[config.mk]
export PLATFORM = ihp-sg13g2
export DESIGN_NAME = mem_port_arbiter
export DESIGN_NICKNAME = d
export VERILOG_FILES = /design/src/rtl/mem_port_arbiter.sv
export SDC_FILE = /design/constraint.sdc
export NUM_CORES = 1
export LEC_CHECK = 0
export ABC_AREA = 1
export ABC_CLOCK_PERIOD_IN_PS = 900
export BUFFER_PORTS_ARGS = -buffer_cell sg13g2_buf_2
export CORE_MARGIN = 24
export CORE_UTILIZATION = 30
export DETAILED_ROUTE_END_ITERATION = 10
export PLACE_DENSITY = 0.86
export SLEW_MARGIN = 20
export SYNTH_ARGS = -nofsm -noshare
export SYNTH_HDL_FRONTEND = slang
export SYNTH_SLANG_ARGS = --single-unit
[constraint.sdc]
create_clock -name clk -period 0.9 [get_ports clk]
set_input_delay 0 -clock clk [delete_from_list [all_inputs] [get_ports clk]]
set_output_delay 0 -clock clk [all_outputs]
set_load 0.005 [all_outputs]
[src/rtl/mem_port_arbiter.sv]
`default_nettype none
// ============================================================================
//  Module      : mem_port_arbiter
//  Description : Shares one single-port memory between instruction fetch (I)
//                and load/store (D); D has bounded priority, read data is
//                routed back in issue order via a fixed-latency tag pipeline.
//  Revision    : 1.0 - initial release
// ============================================================================
module mem_port_arbiter #(
    parameter int BUS_WIDTH    = 32,
    parameter int RD_LAT       = 2,
    parameter int MAX_D_STREAK = 4
) (
    input  logic                 clk,
    input  logic                 reset,
    input  logic                 i_valid,
    output logic                 i_ready,
    input  logic [BUS_WIDTH-1:0] i_addr,
    input  logic                 i_flush,
    output logic                 i_rsp_valid,
    output logic [BUS_WIDTH-1:0] i_rsp_data,
    input  logic                 d_valid,
    output logic                 d_ready,
    input  logic                 d_wr,
    input  logic [BUS_WIDTH-1:0] d_addr,
    input  logic [BUS_WIDTH-1:0] d_wdata,
    output logic                 d_rsp_valid,
    output logic [BUS_WIDTH-1:0] d_rsp_data,
    input  logic                 mem_ready,
    output logic                 mem_en,
    output logic                 mem_we,
    output logic [BUS_WIDTH-1:0] mem_addr,
    output logic [BUS_WIDTH-1:0] mem_wdata,
    input  logic [BUS_WIDTH-1:0] mem_rdata
);

    localparam logic [3:0] c_max_streak = 4'(MAX_D_STREAK);

    logic [3:0]        r_streak_cnt;
    logic [RD_LAT-1:0] r_tag_vld;
    logic [RD_LAT-1:0] r_tag_id;    // 0 = I, 1 = D

    logic w_grant_d;
    logic w_grant_i;
    logic w_rd_grant;
    logic w_last_vld;
    logic w_last_id;

    always_comb begin
        w_grant_d  = !reset && mem_ready && d_valid &&
                     (!i_valid || (r_streak_cnt < c_max_streak));
        w_grant_i  = !reset && mem_ready && i_valid && !w_grant_d;
        w_rd_grant = w_grant_i || (w_grant_d && !d_wr);
        w_last_vld = r_tag_vld[RD_LAT-1];
        w_last_id  = r_tag_id[RD_LAT-1];
    end

    assign i_ready   = w_grant_i;
    assign d_ready   = w_grant_d;
    assign mem_en    = w_grant_i || w_grant_d;
    assign mem_we    = w_grant_d && d_wr;
    assign mem_addr  = w_grant_d ? d_addr : (w_grant_i ? i_addr : '0);
    assign mem_wdata = w_grant_d ? d_wdata : '0;

    // A flush also kills the fetch response emerging this very cycle
    assign i_rsp_valid = !reset && w_last_vld && !w_last_id && !i_flush;
    assign d_rsp_valid = !reset && w_last_vld && w_last_id;
    assign i_rsp_data  = i_rsp_valid ? mem_rdata : '0;
    assign d_rsp_data  = d_rsp_valid ? mem_rdata : '0;

    always_ff @(posedge clk) begin
        if (reset) begin
            r_tag_vld <= '0;
            r_tag_id  <= '0;
        end else begin
            r_tag_vld[0] <= w_rd_grant && !(i_flush && w_grant_i);
            r_tag_id[0]  <= w_grant_d;
            for (int k = 1; k < RD_LAT; k++) begin
                r_tag_vld[k] <= r_tag_vld[k-1] && !(i_flush && !r_tag_id[k-1]);
                r_tag_id[k]  <= r_tag_id[k-1];
            end
        end
    end

    // Streak only counts D wins over a waiting fetch; stalls freeze it
    always_ff @(posedge clk) begin
        if (reset) begin
            r_streak_cnt <= 4'd0;
        end else if (mem_ready) begin
            if (w_grant_i || !i_valid) begin
                r_streak_cnt <= 4'd0;
            end else if (w_grant_d && (r_streak_cnt < c_max_streak)) begin
                r_streak_cnt <= r_streak_cnt + 4'd1;
            end
        end
    end

endmodule
`default_nettype wire

Word-level counts from Yosys, hierarchy flattened
Index checks and enable logic that the tools add are counted.
- logic and storage cells: 43
- bits of input ports: 135
- flip-flop bits (word level): 8
- output and inout port bits: 134
- magnitude comparators: 1
- $add $sub $neg: 1
- multiplexer cells: 7
- reduce and logical (&&, ||, !) cells: 31
- operator list (kind ; number):
    32-bit two-way mux ; 5
    1-bit logical AND ; 16
    1-bit zero test ; 9
    4-bit two-way mux ; 2
    4-bit by 1-bit adder with 4-bit output, second input constant ; 1
    1-bit logical OR ; 4
    4-bit by 3-bit less-than comparator with 1-bit output, second input constant ; 1
    2-bit AND reduction ; 1
    2-bit nonzero test ; 1

Longest topological paths before layout
Gate-level depths: netlist of the first run.
- depth after elaboration: 9
- mapped depth: 8
- gate-level depth less buffers: 7

Worst setup path before layout of the first run
No wires, ideal clock.
- path kind: reg2reg
- from: reg r_streak_cnt[2]
- to: reg r_tag_id[0]
- setup time: 0.116 ns
- cell stages (with the launch flop): 7
- data required time: 0.784 ns
- setup slack: 0.121 ns
- arrival time: 0.663 ns
- period minus slack after synthesis: 0.779 ns
- buffers on the path: 1
- cell sequence: dfrbpq_1 -> nor2_1 -> nor2_1 -> nor2_2 -> nand2_2 -> buf_2 -> inv_1
- word-level cells in the longest chain between the ends: 3
- RTL lines (element ; RTL line ; source):
    from (decl) ; 39 ; logic [3:0] r_streak_cnt;
    from (signal assigned) ; 93 ; r_streak_cnt <= r_streak_cnt + 4'd1;
    4-bit by 3-bit less-than comparator with 1-bit output ; 51 ; (!i_valid || (r_streak_cnt < c_max_streak));
    1-bit logical OR ; 51 ;
    1-bit logical AND ; 50 ; w_grant_d = !reset && mem_ready && d_valid &&
    to (signal assigned) ; 77 ; r_tag_id[0] <= w_grant_d;
    to (signal, indexed assignment) ; 80 ; r_tag_id[k] <= r_tag_id[k-1];
    to (decl) ; 41 ; logic [RD_LAT-1:0] r_tag_id;
No other way between the ends.
A chain may end at the register's enable or synchronous reset.

Final worst setup path of the first run
- from: reg r_streak_cnt[2]
- to: out mem_wdata[29]
- word-level cells in the longest chain between the ends: 4
- RTL lines (element ; RTL line ; source):
    4-bit by 3-bit less-than comparator with 1-bit output ; 51 ;
    1-bit logical OR ; 51 ;
    1-bit logical AND ; 50 ;
    32-bit two-way mux ; 63 ; assign mem_wdata = w_grant_d ? d_wdata : '0;
    to (decl) ; 33 ; output logic [BUS_WIDTH-1:0] mem_wdata,
No other way between the ends.

==> flow_summary.toml, run 1 <==
[sta]
drv_slew = 0
hold_viol_final = 0
relSlewSlack_pct = 93.25
period_share_pct = 112.4
timing.fmax_ghz = 0.9889
fin_crit_ps = 1011
worst_slack_ps = -111.2
rsz0062_at_grt = "true"
fanout_violations = 0
worst_pin_slew_ps = 169.2
finalClockSkew_ps = 0.5071
setup_viol = 125
tns_ps = -6983

[drt]
dr.pass1.iters = 4
vias = 3229
wl_per_cell_um = 30.96
routed_wl_um = 19260
drtIter0Drc = 300
ant_nets = 0
drt-vias-per-instance = 5.191
drc = 0

[placed_design]
dp_slack_ps = -44.30
hpwl_um = 15400
gp_congestion = 0.6754
io_buffers = 268
dp.cells = 603

[layout]
final_cell_mix = "buf_2, nor2_2, nand3_1"
final_layout_size_suffix_gt1_share_pct = 65.92
seq_area_um2 = 397.4
fin_nets = 759
num_antenna_cells = 0
nFillCells = 429
layout_commonest_cell = "buf_2"
multi_input_area_mm2 = 0.002228
final_cells = 622
area_delta_synth_final_pct = 126.7
layout.core_utilization_pct = 70.16

[critical_path]
cp_slowest_cell = "dfrbpq_2"
path_common_cell = "nor2_2"
cp_slowest_stage_delay_ps = 190
endpoint_kind = "output port"
ff2ff_setup_slack_ps = 80
worstPathRequired_ps = 900
r2r-end = "r_tag_vld[0]"
crit_fanout = 6
start_kind = "flop"
reg2reg_depth = 6
rr_startpoint = "r_streak_cnt[2]"
worst-endpoint-arrival_ps = 1010
worstSetupPathType = "reg -> out"
cp_cell_sequence = "nor2_2 > nor2_2 > nor2_2 > nand2_2 > buf_8 > buf_8 > nor2b_1 > buf_2"

[pwr]
pwr_density_cell_mw_per_mm2 = 205.0
combinationalPowerShare_pct = 47.8
switching_power_uw = 345.7
p_leak_uw = 0.2454
power_frac_clock_pct = 14.7
seqPwrFrac_pct = 37.4
cellInternalPower_uw = 971.9
swShare_pct = 26.23
ir_worst_vdd_uv = 4408

[clock_tree]
root_buffer = "buf_4"
clk_latency_ps = 160
htreeDepth = 1
clockBufferDepth = 2
cts_tree = "done"
cts_buffers = 3
cts.sinks = 8
ctsHoldBuffers = 0
clkTransAtPathRegs_ps = 30

[global_routing]
grt_max_degree = 9
grt-ovfl-total = 0
antenna_found_initial = 0
grtUsageTotal_pct = 10.63
grt_pass1_vias = 2882
grt_pass1_wl_um = 24140

[die]
die-area_mm2 = 0.02109
rows = 25
core_mm2 = 0.009163
start_util_pct = 30.95
io-pin-count = 269
taps = 0
fp.dieH_um = 145.2
die_width_um = 145.2

[run]
drv_cap = 0

[worst_hold_path]
min-delay-start = "i_flush"
holdPathStages = 2
holdPathEnd = "r_tag_vld[1]"
hold_path.class = "in -> reg"

[synth]
ys_seq_area_share_pct = 13.82
synth_top_cell_by_area = "nand3_1"
synth_area_per_cell_um2 = 9.237
synth_seq_cells = 8
netlist-cell-type-count = 22
syn_area_mm2 = 0.002836
synth_top_area_share_pct = 21.11
synth.area.top_cells = "nand3_1, nor2_1, dfrbpq_1, nand2_1, nor2b_1"
postSynthCellCount = 307
synthFlopType = "dfrbpq_1"
yosys_warnings = 1

[outcome]
violations = "negative setup slack"
status = "complete, but fails checks"
routing by layer:
metal	vias up	wire length, µm	global-route usage, %	share of wire [%]
Metal4	4	1022	0.02148	5.3
Metal1	1570	-	-	-
Metal3	166	10080	20.30	52
Metal2	1489	8147	22.29	42
Metal5	-	8	0	0.042
how the worst max path moves through the flow:
| stage | cells after the start | slack (ps) | startpoint | to |
|---|---|---|---|---|
| CTS | 8 | -90 | r_streak_cnt[3] | mem_wdata[20] |
| detailed placement | 8 | -40 | r_streak_cnt[2] | mem_addr[29] |
| floorplan | 6 | 120 | r_streak_cnt[2] | r_tag_id[0] |
| global route | 8 | -210 | r_streak_cnt[2] | mem_wdata[9] |
| finish | 8 | -110 | r_streak_cnt[2] | mem_wdata[29] |
| global placement | 8 | 8 | r_streak_cnt[2] | mem_addr[30] |
sequential cells by signal, indices dropped and copies added, names as in the netlist:
name	cells
r_streak_cnt	4
r_tag_id	2
r_tag_vld	2
repair_timing:
action                                  4_1_cts  5_1_grt
setup buffers                                11       12
gates resized for setup                     104       67
pin swaps                                     9       25
endpoints found under the setup margin      123      133
cells by family (layout without fill, tap and decap cells):
| group | Yosys count | in the layout | synth area share, % |
|---|---|---|---|
| AOI/OAI and AO/OA | 5 | 5 | 1.599 |
| xor gates and xnor gates | 1 | 1 | 0.5118 |
| buffers and inverters | 70 | 378 | 19.13 |
| DFF | 8 | 8 | 13.82 |
| other | 1 | 8 | 0.2559 |
| and+or+nand+nor | 222 | 222 | 64.68 |
metrics by stage:
step / total power [µW] / cell area, µm² / hold slack [ps]
global placement: 986.8 / 5383 / 163.7
detailed placement: 1001 / 5383 / 178.0
floorplan: 692.4 / 2887 / 28.49
global route: 1378 / 6428 / 13.78
CTS: 1260 / 6053 / 6.564
finish: 1318 / 6428 / 5.027
critical path: cells and delay by family (launching register included):
family	cells	cell delay [ps]
buffers and inverters	3	290
and+or+nand+nor	5	370
DFF	1	190
power groups by stage:
stage          sequential (µW)  clock, µW  combinational, µW
5_1_grt                    493        216                669
6_report                   493        194                630
3_5_place_dp               497          0                504
3_3_place_gp               497          0                490
4_1_cts                    493        200                567
2_1_floorplan              496          0                196
cells in the mapped netlist, types with 2 or more instances:
library cell and n:
nor2_1 73, nand3_1 66, inv_1 46, nand2_1 41, nor2b_1 32, buf_1 9, dfrbpq_1 8, buf_2 6
a21oi_1 5, buf_8 5, buf_4 3, nor2_2 2, nor3_1 2
cell type report:
| class | instances | share of cell area, % |
|---|---|---|
| timing repair buffer | 328 | 53.43 |
| multi-input combinational | 228 | 34.66 |
| sequential | 8 | 6.181 |
| inverter | 47 | 4.149 |
| tie | 8 | 0.9032 |
| clock buffer | 3 | 0.6774 |
Note: power is estimated with default switching activity, not from simulation.
==> run 2: changes to the inputs <==
--- a/config.mk
+++ b/config.mk
@@ -9,9 +9,10 @@
 export ABC_CLOCK_PERIOD_IN_PS = 900
 export BUFFER_PORTS_ARGS = -buffer_cell sg13g2_buf_2
 export CORE_MARGIN = 24
-export CORE_UTILIZATION = 30
+export CORE_UTILIZATION = 33
+export CTS_BUF_LIST = sg13g2_buf_4 sg13g2_buf_8
 export DETAILED_ROUTE_END_ITERATION = 10
-export PLACE_DENSITY = 0.86
+export PLACE_DENSITY = 0.81
 export SLEW_MARGIN = 20
 export SYNTH_ARGS = -nofsm -noshare
 export SYNTH_HDL_FRONTEND = slang
==> flow_summary.toml, run 2 (synthesized netlist as in run 1, its figures left out) <==
[outcome]
status = "complete, but fails checks"
violations = "negative setup slack"

[pwr]
power_frac_clock_pct = 14.7
swShare_pct = 26.36
ir_worst_vdd_uv = 2881
seqPwrFrac_pct = 36.0
cellInternalPower_uw = 1008
pwr_density_cell_mw_per_mm2 = 202.3
switching_power_uw = 361.0
p_leak_uw = 0.1626
combinationalPowerShare_pct = 49.3

[drt]
drc = 0
drtIter0Drc = 215
dr.pass1.iters = 4
vias = 3112
routed_wl_um = 19370
wl_per_cell_um = 30.75
ant_nets = 0
drt-vias-per-instance = 4.940

[critical_path]
worstPathRequired_ps = 900
endpoint_kind = "output port"
crit_fanout = 6
worstSetupPathType = "reg -> out"
start_kind = "flop"
worst-endpoint-arrival_ps = 1040

[sta]
worst_pin_slew_ps = 194.7
hold_viol_final = 0
holdWs_ps = 2.557
fanout_violations = 0
setup_viol = 131
fin_crit_ps = 1036
timing.fmax_ghz = 0.9653
worst_slack_ps = -135.9
rsz0062_at_grt = "true"
drv_slew = 0
relSlewSlack_pct = 92.23
finalClockSkew_ps = 3.870
period_share_pct = 115.1

[clock_tree]
cts_buffers = 3
ctsHoldBuffers = 0
clockBufferDepth = 2
root_buffer = "buf_4"
cts.sinks = 8
htreeDepth = 1
clk_latency_ps = 160
clkTransAtPathRegs_ps = 40
cts_tree = "done"

[die]
die-area_mm2 = 0.01980
rows = 23
die_width_um = 140.7
io-pin-count = 269
fp.dieH_um = 140.7
start_util_pct = 35.21
core_mm2 = 0.008054
taps = 0

[global_routing]
grt_pass1_vias = 3017
grt_pass1_wl_um = 23090
grt-ovfl-total = 0
grt_max_degree = 9
grtUsageTotal_pct = 10.93
antenna_found_initial = 0

[layout]
top_regs = "r_streak_cnt x4, r_tag_id x2, r_tag_vld x2"
num_antenna_cells = 0
largest_reg_flops = 4
top_register = "r_streak_cnt"
fin_nets = 767
final_layout_size_suffix_gt1_share_pct = 65.56
area_delta_synth_final_pct = 138.8
final_cell_mix = "buf_2, nor2_2, nand3_1"
final_cells = 630
layout_commonest_cell = "buf_2"
layout.core_utilization_pct = 84.07
design_area_mm2 = 0.006771

[placed_design]
gp_congestion = 0.6816
dp.cells = 603
dp_slack_ps = -19.51
hpwl_um = 14850
dpl_cell_area_mm2 = 0.005401
io_buffers = 268

[worst_hold_path]
hold_path.class = "in -> reg"

[run]
drv_cap = 0
run 2: power by group through the flow:
stage	clock network (µW)	logic (µW)	registers, µW
2_1_floorplan	0	196	496
3_3_place_gp	0	496	497
3_5_place_dp	0	509	497
4_1_cts	202	563	492
5_1_grt	222	719	492
6_report	202	675	492
run 2: timing repair:
action                     in CTS  in global routing
pin swaps                      19                 23
setup buffers                  22                 13
gates resized for setup        45                135
setup endpoints to repair     122                129
run 2: final cells by class:
cell class / count / area, µm²
clock buffers: 3 / 43.55
fillers: 324 / 1283
inverters: 47 / 288.5
multi-input cells: 228 / 2217
flip-flops and latches: 8 / 395.5
tie cells: 8 / 58.06
repair buffers: 336 / 3769
run 2: metal layers:
metal	vias to the layer above	GRT usage, %	routed length, µm
Metal4	0	0	828
Metal3	113	19.86	9197
Metal5	-	0	0
Metal2	1413	24.23	9344
Metal1	1586	-	-
run 2: per-stage QoR:
step | total power (µW) | setup TNS, ps
4_1_cts | 1258 | -5272
6_report | 1370 | -12140
5_1_grt | 1433 | -20010
2_1_floorplan | 692.4 | 0
3_3_place_gp | 993.0 | 0
3_5_place_dp | 1006 | -27.97
run 2: critical path, stage by stage, from the launching register on:
cell and delay [ps]:
dfrbpq_2 190, buf_2 80, inv_2 30, nand2_2 40, nand2_2 30, nand2_2 80
buf_8 110, buf_8 80, nand3_1 40, nand2_1 80, buf_2 100
run 2: worst paths after layout:
kind / startpoint / end / slack (ps) / depth (start not counted)
worst min register to register: r_tag_vld[0] / r_tag_vld[1] / 260 / 2
worst max-delay path: r_streak_cnt[2] / mem_addr[29] / -140 / 10
worst max register to register: r_streak_cnt[2] / r_streak_cnt[1] / 30 / 9
worst min-delay path: i_flush / r_tag_vld[1] / 3 / 2
==> run 3: changes to the inputs <==
--- a/config.mk
+++ b/config.mk
@@ -13,6 +13,7 @@
 export CTS_BUF_LIST = sg13g2_buf_4 sg13g2_buf_8
 export DETAILED_ROUTE_END_ITERATION = 10
 export PLACE_DENSITY = 0.81
+export SETUP_SLACK_MARGIN = 0.1
 export SLEW_MARGIN = 20
 export SYNTH_ARGS = -nofsm -noshare
 export SYNTH_HDL_FRONTEND = slang
==> flow_summary.toml, run 3 (synthesized netlist as in run 1, its figures left out) <==
[outcome]
status = "complete, but fails checks"
violations = "negative hold slack, negative setup slack"

[layout]
nFillCells = 300
final_layout_size_suffix_gt1_share_pct = 66.56
largest_reg_flops = 4
fin_nets = 780
final_cell_mix = "buf_2, nor2_2, nand3_1"
num_antenna_cells = 0
design_area_mm2 = 0.006871
top_regs = "r_streak_cnt x4, r_tag_id x2, r_tag_vld x2"
area_delta_synth_final_pct = 142.3
top_register = "r_streak_cnt"
layout_commonest_cell = "buf_2"

[critical_path]
r2r-end = "r_streak_cnt[0]"
ff2ff_setup_slack_ps = -170
crit_fanout = 2
crit_family = "buffers and inverters"
worstSetupPathType = "reg -> reg"
rr_startpoint = "r_streak_cnt[2]"
cp_slowest_stage_delay_ps = 190
path_common_cell = "buf_1"
reg2reg_depth = 10
cp_slowest_cell = "dfrbpq_2"
cp_cell_sequence = "nor2_2 > buf_1 > buf_1 > buf_2 > buf_2 > buf_1 > buf_1 > buf_1 > nand4_1 > a21oi_1"
start_kind = "flop"
critPathBufInv = 7
endpoint_kind = "flop"
worst-endpoint-arrival_ps = 1110
worstPathRequired_ps = 940

[drt]
drt-vias-per-instance = 4.876
vias = 3135
drc = 0
wl_metal4_um = 500
dr.pass1.iters = 5
ant_nets = 0
routed_wl_um = 19290
drtIter0Drc = 261
metal3WireLength_um = 9098
wl_per_cell_um = 29.99
wl_metal2_um = 9685

[clock_tree]
root_buffer = "buf_4"
clockBufferDepth = 2
cts_tree = "done"
ctsHoldBuffers = 0
cts.sinks = 8
cts_buffers = 3
htreeDepth = 1
clkTransAtPathRegs_ps = 40
clk_latency_ps = 160

[sta]
hold_viol_final = 1
drv_slew = 0
fin_crit_ps = 1072
setup_viol = 107
worst_pin_slew_ps = 167.2
rsz0062_at_grt = "true"
timing.fmax_ghz = 0.9331
relSlewSlack_pct = 93.33
holdWs_ps = -2.193
finalClockSkew_ps = 0.7277
period_share_pct = 119.1
worst_slack_ps = -171.7
fanout_violations = 0

[placed_design]
gp_congestion = 0.6816
hpwl_um = 14850
io_buffers = 268
dp_slack_ps = -19.51
dpl_cell_area_mm2 = 0.005401

[pwr]
pwr_density_cell_mw_per_mm2 = 202.4
p_total_uw = 1391
p_leak_uw = 0.1624
ir_worst_vdd_uv = 2994

[global_routing]
grt_pass1_vias = 3140
grt_max_degree = 9
grt-ovfl-total = 0
grt_pass1_wl_um = 25240
antenna_found_initial = 0
grtUsageTotal_pct = 11.95

[die]
core_mm2 = 0.008054
io-pin-count = 269
fp.dieH_um = 140.7
die-area_mm2 = 0.01980
taps = 0
rows = 23
start_util_pct = 35.21
die_width_um = 140.7

[worst_hold_path]
hold_path.class = "in -> reg"
holdPathEnd = "r_tag_vld[1]"
min-delay-start = "i_flush"
holdPathStages = 2

[run]
drv_cap = 0
## run 3: changes by cell type in the layout (fill, tap and decap cells not counted)
cell	previous run	this run
buf_1	27	32
buf_16	12	10
buf_2	274	281
buf_8	23	26
dfrbpq_1	6	5
dfrbpq_2	2	3
inv_2	2	3
inv_4	3	2
nand2_1	38	36
nand2_2	4	6
nor2_1	8	4
nor2_2	67	71
## run 3: worst max path at each step
stage	end	from	slack [ps]	cells past startpoint
floorplan	r_tag_id[0]	r_streak_cnt[2]	120	6
global placement	mem_addr[30]	mem_ready	50	8
detailed placement	mem_addr[30]	mem_ready	-20	8
CTS	mem_addr[30]	r_streak_cnt[3]	-110	8
global route	r_streak_cnt[0]	r_streak_cnt[2]	-240	10
finish	r_streak_cnt[0]	r_streak_cnt[2]	-170	10
## run 3: final cells by class
type                            count  area (µm²)  share of cell area, %
Multi-Input combinational cell    228        2239                  32.59
Sequential cell                     8       397.4                  5.783
Clock buffer                        3       43.55                 0.6337
Tie cell                            8       58.06                 0.8450
Inverter                           47       284.9                  4.146
Timing Repair Buffer              349        3848                  56.01
## run 3: per-layer routing
layer   up-vias  GRT usage [%]  part of all wire [%]
Metal3       82          20.15                    47
Metal4        0        0.09390                   2.6
Metal2     1438          28.47                    50
Metal5        -              0                     0
Metal1     1615              -                     -
## run 3: worst reg2reg max path: cells and delay by family, from the launching register on
| family | cells | stage delay [ps] |
|---|---|---|
| buf+inv | 7 | 490 |
| flops | 1 | 190 |
| simple gates | 2 | 190 |
| compound gates | 1 | 90 |
## run 3: what timing repair did
item                       in CTS  in global routing
pin swaps                      21                 28
setup buffers                  30                  7
setup endpoints to repair     132                138
resized for setup             130                 63
## run 3: stage by stage
| step | std cells | utilization [%] | TNS (ps) |
|---|---|---|---|
| floorplan | 314 | - | 0 |
| global placement | 603 | 67.06 | 0 |
| detailed placement | 603 | 67.06 | -27.97 |
| CTS | 636 | 79.18 | -6929 |
| global route | 643 | 85.31 | -16830 |
| finish | 643 | 85.31 | -9328 |
## run 3: power breakdown
group          total [µW]  switching [µW]  internal (µW)
clock                 204            82.3            122
combinational         694             283            410
sequential            493            2.33            490
total                1390             368           1020
